File: config.mk
export PLATFORM = ihp-sg13g2
export DESIGN_NAME = scroll_window_ctrl
export DESIGN_NICKNAME = d
export VERILOG_FILES = /design/src/rtl/scroll_window_ctrl.sv
export SDC_FILE = /design/constraint.sdc
export NUM_CORES = 1
export LEC_CHECK = 0
export BUFFER_PORTS_ARGS = -buffer_cell sg13g2_buf_2
export CORE_MARGIN = 22
export CORE_UTILIZATION = 57
export CTS_CLUSTER_SIZE = 4
export DETAILED_ROUTE_END_ITERATION = 16
export GPL_TIMING_DRIVEN = 1
export PLACE_DENSITY = 0.8
export RECOVER_POWER = 50
export SYNTH_ARGS = -nofsm -noshare
export SYNTH_HDL_FRONTEND = slang
export SYNTH_SLANG_ARGS = --single-unit
File: constraint.sdc
create_clock -name clk -period 2.25 [get_ports clk]
set_input_delay 0.225 -clock clk [delete_from_list [all_inputs] [get_ports clk]]
set_output_delay 0.225 -clock clk [all_outputs]
set_load 0.1 [all_outputs]
File: src/rtl/scroll_window_ctrl.sv
// scroll_window_ctrl: scrolling DIGITS-nibble window over a message held in an internal nibble buffer.
// Latency: a full window load takes DIGITS+1 cycles; each scroll advance takes 2 cycles after the advance cycle.
// Backpressure: none; writes are accepted every cycle, and step/reload/run are ignored while busy (LOAD/FETCH).
module scroll_window_ctrl #(
  parameter int DIGITS   = 8,
  parameter int DEPTH    = 64,
  parameter int TICK_DIV = 100000000,
  parameter int AW       = $clog2(DEPTH)
) (
  input  logic                clk,
  input  logic                reset,
  input  logic                wr_en,
  input  logic [AW-1:0]       wr_addr,
  input  logic [3:0]          wr_data,
  input  logic [AW:0]         msg_len,
  input  logic                run,
  input  logic                dir,
  input  logic                step,
  input  logic                reload,
  output logic [4*DIGITS-1:0] disp_val,
  output logic [AW-1:0]       pos,
  output logic                busy,
  output logic                wrap
);

  localparam int DW = (TICK_DIV > 1) ? $clog2(TICK_DIV) : 1;
  localparam int CW = $clog2(DIGITS + 1);
  localparam logic [DW-1:0] DIV_LAST = DW'(TICK_DIV - 1);
  localparam logic [CW-1:0] LD_LAST  = CW'(DIGITS);
  localparam logic [AW:0]   LEN_MAX  = (AW+1)'(DEPTH);

  typedef enum logic [1:0] {
    IDLE  = 2'd0,
    LOAD  = 2'd1,
    SHOW  = 2'd2,
    FETCH = 2'd3
  } state_t;

  state_t state;
  state_t next_state;

  // Message buffer and its registered read port
  logic [3:0]    mem [DEPTH];
  logic [3:0]    rd_data;
  logic [AW-1:0] rd_addr;

  // Latched message length and the index just past the window's last digit.
  // rd_idx always equals (pos + DIGITS) mod len once a window is built, so a
  // left scroll reads it directly and no modulo hardware is needed.
  logic [AW:0]   len;
  logic [AW-1:0] len_last;
  logic [AW-1:0] rd_idx;

  logic [CW-1:0] ld_cnt;
  logic [DW-1:0] div_cnt;
  logic          fetch_ph;
  logic          fetch_dir;

  logic [AW:0]   len_clamp;
  logic [AW-1:0] load_start;
  logic [AW-1:0] rd_idx_inc;
  logic [AW-1:0] rd_idx_dec;
  logic [AW-1:0] pos_inc;
  logic [AW-1:0] pos_dec;
  logic          advance;

  logic          load_enter;
  logic          load_shift;
  logic          load_read;
  logic          fetch_shift;
  logic          fetch_enter;

  logic [4*DIGITS-1:0] disp_shl;
  logic [4*DIGITS-1:0] disp_shr;

  function automatic logic [AW-1:0] idx_inc(input logic [AW-1:0] idx, input logic [AW-1:0] last);
    return (idx == last) ? '0 : idx + AW'(1);
  endfunction

  function automatic logic [AW-1:0] idx_dec(input logic [AW-1:0] idx, input logic [AW-1:0] last);
    return (idx == '0) ? last : idx - AW'(1);
  endfunction

  // Shift helpers: new nibble enters at the LSB (left scroll/load) or at the MSB (right scroll)
  generate
    if (DIGITS == 1) begin : g_one_digit
      assign disp_shl = rd_data;
      assign disp_shr = rd_data;
    end else begin : g_multi_digit
      assign disp_shl = {disp_val[4*DIGITS-5:0], rd_data};
      assign disp_shr = {rd_data, disp_val[4*DIGITS-1:4]};
    end
  endgenerate

  // Length clamping, wrap-around index arithmetic and the advance condition
  always_comb begin
    len_clamp = msg_len;
    if (msg_len == '0) begin
      len_clamp = (AW+1)'(1);
    end else if (msg_len > LEN_MAX) begin
      len_clamp = LEN_MAX;
    end
    // A shorter new message may leave pos out of range; restart at its head then.
    load_start = ({1'b0, pos} >= len_clamp) ? '0 : pos;
    len_last   = AW'(len - (AW+1)'(1));
    rd_idx_inc = idx_inc(rd_idx, len_last);
    rd_idx_dec = idx_dec(rd_idx, len_last);
    pos_inc    = idx_inc(pos, len_last);
    pos_dec    = idx_dec(pos, len_last);
    advance    = (div_cnt == DIV_LAST) || step;
  end

  // State register
  always_ff @(posedge clk or posedge reset) begin
    if (reset) begin
      state <= IDLE;
    end else begin
      state <= next_state;
    end
  end

  // Next-state logic; run=0 wins over reload, which wins over an advance
  always_comb begin
    next_state = state;
    case (state)
      IDLE: begin
        if (run) begin
          next_state = LOAD;
        end
      end
      LOAD: begin
        if (ld_cnt == LD_LAST) begin
          next_state = SHOW;
        end
      end
      SHOW: begin
        if (!run) begin
          next_state = IDLE;
        end else if (reload) begin
          next_state = LOAD;
        end else if (advance) begin
          next_state = FETCH;
        end
      end
      FETCH: begin
        if (fetch_ph) begin
          next_state = SHOW;
        end
      end
      default: next_state = IDLE;
    endcase
  end

  // Output/control decode: buffer read address and datapath strobes
  always_comb begin
    rd_addr     = rd_idx;
    load_enter  = (next_state == LOAD) && (state != LOAD);
    load_read   = (state == LOAD) && (ld_cnt != LD_LAST);
    load_shift  = (state == LOAD) && (ld_cnt != '0);
    fetch_enter = (state == SHOW) && (next_state == FETCH);
    fetch_shift = (state == FETCH) && fetch_ph;
    if ((state == FETCH) && !fetch_ph && fetch_dir) begin
      rd_addr = pos_dec;
    end
  end

  // Buffer write port; contents deliberately survive reset
  always_ff @(posedge clk) begin
    if (wr_en) begin
      mem[wr_addr] <= wr_data;
    end
  end

  // Registered read; a same-cycle write to the same address returns the old nibble
  always_ff @(posedge clk or posedge reset) begin
    if (reset) begin
      rd_data <= '0;
    end else begin
      rd_data <= mem[rd_addr];
    end
  end

  // Scroll time base: counts only while staying in SHOW, cleared otherwise
  always_ff @(posedge clk or posedge reset) begin
    if (reset) begin
      div_cnt <= '0;
    end else if ((state == SHOW) && (next_state == SHOW)) begin
      div_cnt <= div_cnt + DW'(1);
    end else begin
      div_cnt <= '0;
    end
  end

  // Window datapath: length latch, load sequencing, fetch shifting, pos and wrap
  always_ff @(posedge clk or posedge reset) begin
    if (reset) begin
      len       <= (AW+1)'(1);
      pos       <= '0;
      rd_idx    <= '0;
      ld_cnt    <= '0;
      fetch_ph  <= 1'b0;
      fetch_dir <= 1'b0;
      disp_val  <= '0;
      busy      <= 1'b0;
      wrap      <= 1'b0;
    end else begin
      wrap <= 1'b0;
      busy <= (next_state == LOAD) || (next_state == FETCH);

      if (load_enter) begin
        len    <= len_clamp;
        pos    <= load_start;
        rd_idx <= load_start;
        ld_cnt <= '0;
      end else if (state == LOAD) begin
        ld_cnt <= ld_cnt + CW'(1);
        if (load_read) begin
          rd_idx <= rd_idx_inc;
        end
      end

      if (load_shift) begin
        disp_val <= disp_shl;
      end

      if (fetch_enter) begin
        fetch_dir <= dir;
        fetch_ph  <= 1'b0;
      end else if (state == FETCH) begin
        fetch_ph <= ~fetch_ph;
      end

      if (fetch_shift) begin
        if (fetch_dir) begin
          disp_val <= disp_shr;
          pos      <= pos_dec;
          rd_idx   <= rd_idx_dec;
          wrap     <= (pos == '0);
        end else begin
          disp_val <= disp_shl;
          pos      <= pos_inc;
          rd_idx   <= rd_idx_inc;
          wrap     <= (pos == len_last);
        end
      end
    end
  end

endmodule

### After elaboration in Yosys (flattened, before gate mapping)

Memory sizes are Yosys's and may differ from the RTL's. A register that Yosys moved wholly into a read port is not among the register bits.
Index checks and enable logic that the tools add are counted.

* multiply operators: 0
* multiplexer cells: 35
* bitwise operators: 1
* add/sub/neg operators: 7
* equality and inequality tests: 12
* div/mod/pow operators: 0
* shifts and indexed selects: 0
* $lt $le $gt $ge: 2
* reductions and logical operators: 23

Operator list (count)
* 2-to-1 mux 32 bit: 3
* 2-to-1 mux 6 bit: 14
* adder 27 x 1 -> 27 bit, second input constant: 1
* == test 27 bit, second input constant: 1
* 2-to-1 mux 27 bit: 1
* subtractor 6 x 1 -> 6 bit, second input constant: 3
* 2-to-1 mux 7 bit: 2
* adder 6 x 1 -> 6 bit, second input constant: 2
* == test 6 bit: 2
* logical NOT 6 bit: 2
* 2-to-1 mux 2 bit: 6
* == test 2 bit, second input constant: 4
* logical AND 1 bit: 8
* 2-to-1 mux 4 bit: 2
* case mux 2 bit (4 select lines): 1
* nonzero test 2 bit: 4
* greater-or-equal comparator 6 x 7 -> 1 bit: 1
* > comparator 7 bit, second input constant: 1
* logical NOT 7 bit: 1
* 2-to-1 mux 1 bit: 6
* nonzero test 3 bit: 2
* adder 4 x 1 -> 4 bit, second input constant: 1
* == test 2 x 1 -> 1 bit, second input constant: 2
* == test 4 bit, second input constant: 1
* 8 further kinds: 9

* bits in latches: 0
* register bits after elaboration: 87
* memories kept: 1
* memory bits (writable): 256
* bits of input ports: 24
* bits in read-only memories: 0

Memory list
* mem: words 64, bits a word 4, rd ports 1, clocked after Yosys merged registers in 1, write ports 1, RTL line 43 `logic [3:0] mem [DEPTH];`

### Longest topological paths before layout

Gate-level depths: netlist of the first run.

* word-level depth: 10
* mapped depth: 15
* gate-level depth less buffers: 9

### Worst setup path before layout of the first run

OpenSTA, ideal clock, no wires.

* kind: register -> register
* start: register pos[0]
* end: register rd_data[2], read port of mem
* slack: 0.062 ns
* arrival time: 2.054 ns
* period minus slack after synthesis: 2.188 ns
* cell stages (with the launch flop): 15
* cells stage by stage: dfrbpq_1 -> buf_4 -> or4_1 -> buf_4 -> nor3_2 -> buf_4 -> a221oi_1 -> a21oi_1 -> buf_2 -> buf_4 -> mux4_1 -> mux2_1 -> o21ai_1 -> a21o_1 -> nand4_1

* cells in the longest elaborated chain, start to end: 3
* elaborated cells on any way between the ends: 4
* classes of those cells: add/sub (1); mux (2); reduce/logical (1)

Ends and longest elaborated chain
* start, declared: RTL line 21 `output logic [AW-1:0] pos,`
* start signal, assigned: RTL line 212 `pos <= load_start;`
* start signal, assigned: RTL line 236 `pos <= pos_dec;`
* start signal, assigned: RTL line 241 `pos <= pos_inc;`
* subtractor 6 x 1 -> 6 bit or logical NOT 6 bit (tied branches): RTL line 81 `return (idx == '0) ? last : idx - AW'(1);`
* 2-to-1 mux 6 bit *: RTL line 81
* 2-to-1 mux 6 bit *: RTL line 162 `if ((state == FETCH) && !fetch_ph && fetch_dir) begin`
* end, declared: RTL line 44 `logic [3:0] rd_data;`

Mark *: on every way between the ends. The rest lies on a longest branch, timed or not.
A chain may end at the register's enable or synchronous reset.

### Worst setup path after layout of the first run

* start: register pos[0]
* end: register rd_data[0], read port of mem

The elaborated chain is that of the path after synthesis.

==> results of run 1 <==
## timing repair
| action | CTS | global route |
|---|---|---|
| endpoints found under the hold margin | 3 | 0 |
| endpoints found under the setup margin | 0 | 6 |
| gates resized for setup | 0 | 6 |
| hold buffers | 3 | 0 |
| setup buffers | 0 | 11 |
## final timing paths
path / endpoint / slack, ps / cells after the start
max: rd_data[0] / 150 / 12
min: len[5] / 40 / 3
max reg2reg: rd_data[0] / 150 / 12
min reg2reg: mem[47][3] / 310 / 2
max in group asynchronous: pos[3] / 1480 / 4
min in group asynchronous: div_cnt[5] / 180 / 2
## state kept, by name, summed over array words and instances (netlist names)
signal     flops
wrap           1
mem          256
rd_data        4
fetch_dir      1
rd_idx         6
div_cnt       27
disp_val      32
ld_cnt         4
busy           1
fetch_ph       1
len            6
pos            6
state          1
## layer usage
metal,routed length (microns),part of all wire
Metal2,34800,0.53
Metal3,26600,0.41
Metal4,3600,0.055
Metal5,123,0.0019
## layout make-up
cell class / count / area share
clock buffers: 113 / 0.128
clock inverters: 1 / 0.000182
inverters: 90 / 0.0123
multi-input cells: 1028 / 0.333
flip-flops and latches: 346 / 0.425
tie cells: 256 / 0.0466
repair buffers: 257 / 0.0554
## critical path: stages, from the launching register on
cell	delay [ps]
dfrbpq_1	230
or4_1	260
nor3_2	100
a221oi_1	110
a21oi_1	170
buf_2	180
buf_2	170
buf_1	160
mux2_1	180
nand2_1	50
a22oi_1	140
a22oi_1	110
nand3_1	100
## power by group through the flow
stage,registers (mW),logic [mW],clock network (mW)
2_1_floorplan,11.1,4.36,0
3_3_place_gp,10.5,6.30,0
3_5_place_dp,10.5,6.46,0
4_1_cts,10.5,6.56,9.80
5_1_grt,10.6,7.13,10.1
6_report,10.5,6.70,9.80
## synth_stat cells (4+ instances only)
| cell type | n | area share |
|---|---|---|
| dfrbpq_1 | 346 | 0.52 |
| mux2_1 | 236 | 0.13 |
| nor2_1 | 160 | 0.036 |
| buf_1 | 128 | 0.029 |
| nand2_1 | 104 | 0.023 |
| inv_1 | 90 | 0.015 |
| o21ai_1 | 88 | 0.025 |
| a21oi_1 | 87 | 0.024 |
| mux4_1 | 55 | 0.065 |
| and2_1 | 43 | 0.012 |
| nand2b_1 | 32 | 0.0090 |
| a221oi_1 | 30 | 0.013 |
| xnor2_1 | 28 | 0.013 |
| nand3_1 | 23 | 0.0065 |
| a22oi_1 | 21 | 0.0070 |
| buf_4 | 21 | 0.0094 |
| xor2_1 | 20 | 0.0090 |
| nor2b_1 | 17 | 0.0048 |
| buf_2 | 14 | 0.0039 |
| nor3_1 | 14 | 0.0039 |
| or2_1 | 13 | 0.0036 |
| nand4_1 | 12 | 0.0040 |
| buf_8 | 10 | 0.0073 |
| a21o_1 | 8 | 0.0031 |
| nor4_1 | 8 | 0.0027 |
| nand3b_1 | 5 | 0.0020 |
| nor4_2 | 5 | 0.0034 |
| or3_1 | 5 | 0.0020 |
| and4_1 | 4 | 0.0018 |
## kinds of logic (layout without fill, tap and decap cells)
kind of cell | Yosys count | after routing | synth area share
xor gates and xnor gates | 48 | 48 | 0.0216
muxes | 291 | 291 | 0.197
AOI/OAI and AO/OA | 234 | 234 | 0.0728
other | 1 | 256 | 0.000224
and+or+nand+nor | 455 | 455 | 0.119
buffers and inverters | 263 | 461 | 0.0645
DFF | 346 | 346 | 0.524
## metrics by stage
step           utilization  total power, mW
2_1_floorplan            -             15.5
3_3_place_gp         0.622             16.8
3_5_place_dp         0.622             17.0
4_1_cts              0.714             26.8
5_1_grt              0.717             27.8
6_report             0.717             27.0
==> results.sh, run 1 <==
export IMPL_status="complete, but fails checks"
export IMPL_violations="fanout limit"
export IMPL_htree_levels=4
export IMPL_clkTransAtPathRegs_ps=20
export IMPL_critPathCaptureType="flop"
export IMPL_place_area_sq_mm=0.0346
export IMPL_grtUsagemetal2=0.276
export IMPL_fillers=2213
export IMPL_setup_violations=0
export IMPL_hold_path_startpoint="msg_len[5]"
export IMPL_yosysSeqAreaShare=0.524
export IMPL_clk_path_buf_depth=3
export IMPL_pwr_share_clk=0.364
export IMPL_first_pass_iters=5
export IMPL_cts_tree="done"
export IMPL_arrival_ps=2370
export IMPL_gp_congestion=0.524
export IMPL_multiInputGateArea_sq_mm=0.0133
export IMPL_cp_max_fo=8
export IMPL_switching_share=0.259
export IMPL_hp_class="in2reg"
export IMPL_coreArea_sq_mm=0.0557
export IMPL_period_share=0.932
export IMPL_busiest_layer="Metal2"
export IMPL_synth_seq_cells=346
export IMPL_design_area_sq_mm=0.0399
export IMPL_finalHoldViolations=0
export IMPL_gr_usage_all_layers=0.105
export IMPL_metal3_usage=0.152
export IMPL_layoutNonFillerInstCount=2091
export IMPL_timing_slew_headroom=0.817
export IMPL_crit_type="reg2reg"
export IMPL_regArea_sq_mm=0.0170
export IMPL_diodes=0
export IMPL_grt_pass1_wl_microns=99400
export IMPL_fin_tns_setup_ps=0
export IMPL_crit_path_start_kind="flop"
export IMPL_critPathLaunch="pos[0]"
export IMPL_ys_flop_type="dfrbpq_1"
export IMPL_synth_cell_types=35
export IMPL_syn_to_final_growth_pct=23.4
export IMPL_grt_max_degree=17
export IMPL_insertion_delay_ps=410
export IMPL_placementRows=62
export IMPL_drt_iter0_drc=746
export IMPL_vias_per_cell=6.42
export IMPL_drive_gt1_frac=0.0990
export IMPL_metal4_usage=0.00730
export IMPL_wire_per_inst_microns=31.1
export IMPL_start_util=0.581
export IMPL_drv_fanout=1
export IMPL_wl_microns=65000
export IMPL_route_detailed_drc=0
export IMPL_yosys_warnings=1
export IMPL_p_comb_frac=0.249
export IMPL_port_buffers=63
export IMPL_ir_worst_vdd_v=0.0109
export IMPL_p_int_mw=20.0
export IMPL_clock_skew_ps=7.49
export IMPL_period_minus_slack_ps=2100
export IMPL_die_y_microns=282
export IMPL_place_hpwl_microns=45800
export IMPL_r2r_start="pos[0]"
export IMPL_tightest_slew_ps=459
export IMPL_vias=13400
export IMPL_cts_sinks=346
export IMPL_crit_required_ps=2520
export IMPL_nets=2107
export IMPL_synthCells=1638
export IMPL_final_cell_mix="346 x dfrbpq_1, 256 x tiehi, 236 x mux2_1"
export IMPL_drv_slew=0
export IMPL_seqPwrFrac=0.388
export IMPL_postSynthAreaPerCell_sq_um=19.7
export IMPL_grt_overflow_total=0
export IMPL_io_pins=64
export IMPL_place_ws_ps=65.6
export IMPL_cts_root_buf="buf_8"
export IMPL_maxCapViolCount=0
export IMPL_cts_buffers=104
export IMPL_p_sw_mw=6.98
export IMPL_grt_pass1_vias=13500
export IMPL_synth_area_sq_mm=0.0323
export IMPL_powerDensity_mw_per_mm2=676
export IMPL_dieArea_sq_mm=0.0796
export IMPL_antenna_found_initial=0
export IMPL_timing_final_ws_setup_ps=152
export IMPL_die_w_microns=282
export IMPL_max_freq_mhz=477
export IMPL_n_tap_cell=0
export IMPL_holdWs_ps=43.8
export IMPL_rsz0062_at_grt="no"
export IMPL_final_common_cell="dfrbpq_1"
export IMPL_dp_cells=1963
export IMPL_p_leak_nw=1330
export IMPL_ant_nets=0
Power figures use the tool's default switching activity.
==> run 2: changes to the inputs <==
--- a/config.mk
+++ b/config.mk
@@ -6,12 +6,12 @@
 export NUM_CORES = 1
 export LEC_CHECK = 0
 export BUFFER_PORTS_ARGS = -buffer_cell sg13g2_buf_2
-export CORE_MARGIN = 22
-export CORE_UTILIZATION = 57
+export CORE_MARGIN = 20
+export CORE_UTILIZATION = 60
 export CTS_CLUSTER_SIZE = 4
 export DETAILED_ROUTE_END_ITERATION = 16
 export GPL_TIMING_DRIVEN = 1
-export PLACE_DENSITY = 0.8
+export PLACE_DENSITY = 0.84
 export RECOVER_POWER = 50
 export SYNTH_ARGS = -nofsm -noshare
 export SYNTH_HDL_FRONTEND = slang
==> run 2 against run 1 <==
The run still ends with fanout limit unresolved. Setup slack got worse by 8.8 ps. First-iteration DRC count rose by 24%. Utilization grew 4.2 points. Cell count decreased by 0.33%. Critical path depth grew 1. Total power about the same. Highest routed layer unchanged. Clock skew grew 0.72 ps. Sequential cell count did not move. Largest cell class unchanged. Register-to-register slack about the same. Via count up 1.8%. Clock power is essentially flat.
==> results.sh, run 2 (synthesized netlist as in run 1, its figures left out) <==
export IMPL_violations="fanout limit"
export IMPL_die_y_microns=272
export IMPL_critPathTopFamily="buffers and inverters"
export IMPL_nets=2100
export IMPL_gr_usage_all_layers=0.116
export IMPL_hp_class="in2reg"
export IMPL_period_share=0.936
export IMPL_antenna_found_initial=0
export IMPL_critPathCaptureType="flop"
export IMPL_drv_slew=0
export IMPL_maxCapViolCount=0
export IMPL_grt_pass1_wl_microns=101000
export IMPL_setup_violations=0
export IMPL_clock_skew_ps=8.21
export IMPL_largest_register="mem"
export IMPL_fin_tns_setup_ps=0
export IMPL_wire_per_inst_microns=31.6
export IMPL_ir_worst_vdd_v=0.0136
export IMPL_fillers=1871
export IMPL_crit_path_start_kind="flop"
export IMPL_slowest_delay_ps=300
export IMPL_arrival_ps=2380
export IMPL_path_buf_inv=5
export IMPL_first_pass_iters=5
export IMPL_p_sw_mw=6.99
export IMPL_ant_nets=0
export IMPL_finalHoldViolations=0
export IMPL_period_minus_slack_ps=2110
export IMPL_cp_max_fo=7
export IMPL_crit_required_ps=2520
export IMPL_largest_registers="mem x256, disp_val x32, div_cnt x27"
export IMPL_port_buffers=63
export IMPL_place_area_sq_mm=0.0345
export IMPL_clk_path_buf_depth=3
export IMPL_p_comb_frac=0.249
export IMPL_holdWs_ps=45.8
export IMPL_drv_fanout=1
export IMPL_place_hpwl_microns=45100
export IMPL_cts_sinks=346
export IMPL_grt_pass1_vias=13700
export IMPL_insertion_delay_ps=410
export IMPL_regToRegSetupSlack_ps=140
export IMPL_top_layer="Metal5"
export IMPL_pwr_share_clk=0.363
export IMPL_drive_gt1_frac=0.103
export IMPL_placementRows=60
export IMPL_tightest_slew_ps=568
export IMPL_metal2_length_microns=35200
export IMPL_n_tap_cell=0
export IMPL_largest_reg_flops=256
export IMPL_seqPwrFrac=0.389
export IMPL_switching_share=0.259
export IMPL_timing_slew_headroom=0.774
export IMPL_grt_overflow_total=0
export IMPL_p_leak_nw=1160
export IMPL_clkTransAtPathRegs_ps=20
export IMPL_max_freq_mhz=475
export IMPL_coreArea_sq_mm=0.0526
export IMPL_gp_congestion=0.472
export IMPL_wl_microns=65800
export IMPL_htree_levels=4
export IMPL_cts_tree="done"
export IMPL_p_int_mw=20.0
export IMPL_cts_root_buf="buf_8"
export IMPL_die_w_microns=272
export IMPL_dieArea_sq_mm=0.0741
export IMPL_route_detailed_drc=0
export IMPL_final_cell_mix="345 x dfrbpq_1, 256 x tiehi, 236 x mux2_1"
export IMPL_wl_metal4_microns=4060
export IMPL_vias=13700
export IMPL_status="complete, but fails checks"
export IMPL_syn_to_final_growth_pct=23.3
export IMPL_design_area_sq_mm=0.0399
export IMPL_cpMaxStageDelayCell="mux4_1"
export IMPL_timing_final_ws_setup_ps=144
export IMPL_crit_chain="nand3b_1 -> buf_4 -> buf_1 -> nor2_1 -> o21ai_1 -> buf_8 -> buf_4 -> buf_4 -> mux4_1 -> nor2_1 -> nor4_1 -> nor2_1 -> nand4_1"
export IMPL_powerDensity_mw_per_mm2=676
export IMPL_vias_per_cell=6.55
export IMPL_crit_type="reg2reg"
export IMPL_place_ws_ps=18.0
export IMPL_final_common_cell="dfrbpq_1"
export IMPL_cts_buffers=104
export IMPL_diodes=0
export IMPL_io_pins=64
export IMPL_drt_iter0_drc=924
export IMPL_start_util=0.615
export IMPL_dr_wl_metal3_microns=26500
export IMPL_grt_max_degree=17
-- run 2: metrics by stage --
step	instances	total power, mW	util
2_1_floorplan	1893	15.5	-
3_3_place_gp	1952	16.7	0.656
3_5_place_dp	1952	16.9	0.656
4_1_cts	2073	26.8	0.756
5_1_grt	2084	27.8	0.758
6_report	2084	27.0	0.758
-- run 2: layout make-up --
cell class              count  area (sq um)  share of cell area
clock buffers             113          5100               0.128
repair buffers            250          2130              0.0535
flip-flops and latches    346         17000               0.425
multi-input cells        1028         13300               0.334
inverters                  90           490              0.0123
tie cells                 256          1860              0.0466
clock inverters             1          7.26            0.000182
-- run 2: final timing paths --
check,start,to,cells after the start
min in group asynchronous,reset,disp_val[23],2
worst max register to register,fetch_ph,rd_data[1],13
worst min register to register,mem[60][0],mem[60][0],2
worst max-delay path,fetch_ph,rd_data[1],13
worst min-delay path,dir,fetch_dir,2
max in group asynchronous,reset,fetch_dir,5
-- run 2: worst register-to-register path, stage delays in order (launching register included) --
cell and delay, ps:
dfrbpq_1 230, nand3b_1 110, buf_4 120, buf_1 120, nor2_1 100, o21ai_1 160, buf_8 130, buf_4 140
buf_4 170, mux4_1 300, nor2_1 100, nor4_1 70, nor2_1 100, nand4_1 120
-- run 2: power groups by stage --
stage / clock network [mW] / logic [mW] / registers [mW]
after detailed placement: 0 / 6.41 / 10.5
after global placement: 0 / 6.27 / 10.5
after global routing: 10.1 / 7.12 / 10.6
final: 9.78 / 6.70 / 10.5
after floorplan: 0 / 4.36 / 11.1
after CTS: 9.80 / 6.55 / 10.5
-- run 2: layer usage --
metal   vias to the layer above  global-route usage
Metal3                      629               0.166
Metal5                        -                   0
Metal2                     6430               0.308
Metal1                     6593                   -
Metal4                        4             0.00730
-- run 2: what timing repair did --
| item | CTS | global route |
|---|---|---|
| endpoints found under the hold margin | 4 | 0 |
| resized for setup | 1 | 10 |
| pin swaps | 2 | 5 |
| hold buffers | 6 | 0 |
| setup buffers | 1 | 11 |
| setup endpoints to repair | 2 | 4 |
==> run 3: changes to the inputs <==
--- a/config.mk
+++ b/config.mk
@@ -6,8 +6,10 @@
 export NUM_CORES = 1
 export LEC_CHECK = 0
 export BUFFER_PORTS_ARGS = -buffer_cell sg13g2_buf_2
+export CELL_PAD_IN_SITES_DETAIL_PLACEMENT = 1
+export CELL_PAD_IN_SITES_GLOBAL_PLACEMENT = 2
 export CORE_MARGIN = 20
-export CORE_UTILIZATION = 60
+export CORE_UTILIZATION = 44
 export CTS_CLUSTER_SIZE = 4
 export DETAILED_ROUTE_END_ITERATION = 16
 export GPL_TIMING_DRIVEN = 1
==> run 3 against run 2 <==
The run still ends with fanout limit unresolved. Via count is 6.4% lower. Setup slack barely moved. Design area is essentially flat. Cell count is 0.19% lower. Sequential power about the same.
==> results.sh, run 3 (synthesized netlist as in run 1, its figures left out) <==
export IMPL_status="complete, but fails checks"
export IMPL_violations="fanout limit"
export IMPL_hold_end="len[4]"
export IMPL_syn_to_final_growth_pct=23.2
export IMPL_grt_max_degree=17
export IMPL_reg2reg_to="rd_data[3]"
export IMPL_dr_wl_metal3_microns=29000
export IMPL_total_power_mw=27.0
export IMPL_crit_path_start_kind="flop"
export IMPL_setup_violations=0
export IMPL_die_y_microns=311
export IMPL_crit_chain="buf_1 -> nor4_2 -> nand4_1 -> buf_1 -> nand2_1 -> o21ai_1 -> buf_8 -> buf_8 -> buf_2 -> mux4_1 -> mux2_1 -> a22oi_1 -> nand3_1"
export IMPL_fillers=4424
export IMPL_hold_path_startpoint="msg_len[4]"
export IMPL_gr_usage_all_layers=0.0916
export IMPL_regToRegSetupSlack_ps=140
export IMPL_route_detailed_drc=0
export IMPL_start_util=0.445
export IMPL_powerDensity_mw_per_mm2=678
export IMPL_crit_required_ps=2530
export IMPL_r2r_start="pos[0]"
export IMPL_critPathTopFamily="buffers and inverters"
export IMPL_final_common_cell="dfrbpq_1"
export IMPL_drv_fanout=1
export IMPL_crit_type="reg2reg"
export IMPL_dp_cells=1963
export IMPL_antenna_found_initial=0
export IMPL_largest_reg_flops=256
export IMPL_ant_nets=0
export IMPL_worst_path_stages=13
export IMPL_insertion_delay_ps=410
export IMPL_place_hpwl_microns=50300
export IMPL_wire_per_inst_microns=32.8
export IMPL_largest_register="mem"
export IMPL_port_buffers=63
export IMPL_drt_iter0_drc=574
export IMPL_htree_levels=4
export IMPL_drv_slew=0
export IMPL_critPathCaptureType="flop"
export IMPL_n_tap_cell=0
export IMPL_timing_slew_headroom=0.811
export IMPL_tightest_slew_ps=473
export IMPL_dieArea_sq_mm=0.0968
export IMPL_vias=12800
export IMPL_r2r_cells=13
export IMPL_cpMaxStageDelayCell="nor4_2"
export IMPL_arrival_ps=2390
export IMPL_multiInputGateArea_sq_mm=0.0133
export IMPL_wl_microns=68200
export IMPL_die_w_microns=311
export IMPL_cts_root_buf="buf_8"
export IMPL_grt_pass1_vias=14000
export IMPL_finalHoldViolations=0
export IMPL_gp_congestion=0.480
export IMPL_maxCapViolCount=0
export IMPL_path_buf_inv=5
export IMPL_drive_gt1_frac=0.108
export IMPL_cts_tree="done"
export IMPL_max_freq_mhz=475
export IMPL_grt_overflow_total=0
export IMPL_nets=2096
export IMPL_cts_buffers=104
export IMPL_holdWs_ps=28.1
export IMPL_period_share=0.936
export IMPL_grt_pass1_wl_microns=105000
export IMPL_final_cell_mix="346 x dfrbpq_1, 256 x tiehi, 236 x mux2_1"
export IMPL_p_leak_nw=2160
export IMPL_regArea_sq_mm=0.0170
export IMPL_wl_metal4_microns=641
export IMPL_hp_class="in2reg"
export IMPL_period_minus_slack_ps=2110
export IMPL_place_ws_ps=64.7
export IMPL_slowest_delay_ps=240
export IMPL_clk_path_buf_depth=3
export IMPL_clkTransAtPathRegs_ps=20
export IMPL_cp_max_fo=8
export IMPL_timing_final_ws_setup_ps=144
export IMPL_first_pass_iters=5
export IMPL_cts_sinks=346
export IMPL_clock_skew_ps=9.73
export IMPL_placementRows=71
export IMPL_coreArea_sq_mm=0.0727
export IMPL_io_pins=64
export IMPL_metal2_length_microns=38600
export IMPL_hold_depth=3
export IMPL_ir_worst_vdd_v=0.0114
export IMPL_largest_registers="mem x256, disp_val x32, div_cnt x27"
export IMPL_vias_per_cell=6.14
export IMPL_fin_util=0.548
export IMPL_diodes=0
export IMPL_layoutNonFillerInstCount=2080
-- run 3: cell types whose count changed in the layout (fill, tap and decap cells not counted), moves of 3 or more --
cell	delta
buf_1	-7
buf_4	-3
buf_8	+3
buf_2	+8
dlygate4sd3_1	-5
-- run 3: area by class of cell --
| cell class | instances | share of cell area |
|---|---|---|
| clock buffers | 113 | 0.128 |
| repair buffers | 246 | 0.0527 |
| flip-flops and latches | 346 | 0.425 |
| tie cells | 256 | 0.0466 |
| clock inverters | 1 | 0.000182 |
| multi-input cells | 1028 | 0.335 |
| inverters | 90 | 0.0123 |
-- run 3: per-layer routing --
metal	vias up	part of all wire	global-route usage
Metal5	-	0.00023	0
Metal4	4	0.0094	0
Metal3	137	0.43	0.143
Metal2	6046	0.57	0.233
Metal1	6591	-	-
-- run 3: worst max-delay path by stage --
stage | start | endpoint | slack, ps
floorplan | pos[0] | rd_data[2] | 60
global placement | pos[1] | rd_data[0] | 140
detailed placement | pos[0] | rd_data[3] | 60
CTS | pos[0] | rd_data[0] | 70
global route | pos[0] | rd_data[0] | -30
finish | pos[0] | rd_data[3] | 140
-- run 3: worst min-delay path: cells and delay by family --
| family | cells | cell delay (ps) |
|---|---|---|
| buffers and inverters | 1 | 70 |
| and+or+nand+nor | 1 | 50 |
| AOI/OAI and AO/OA | 1 | 50 |
-- run 3: timing repair --
| action | CTS | global route |
|---|---|---|
| setup buffers | 0 | 2 |
| hold buffers | 1 | 0 |
| hold endpoints to repair | 1 | 0 |
| gates resized for setup | 0 | 13 |
| endpoints found under the setup margin | 0 | 3 |
-- run 3: power breakdown --
group	switching (mW)	total [mW]	internal, mW
registers	0.599	10.5	9.86
logic	3.82	6.73	2.91
clock network	2.59	9.82	7.22
-- run 3: metrics by stage --
step / cell area (sq um) / TNS, ps
2_1_floorplan: 34200 / 0
3_3_place_gp: 34600 / 0
3_5_place_dp: 34600 / 0
4_1_cts: 39800 / 0
5_1_grt: 39800 / -25.0
6_report: 39800 / 0
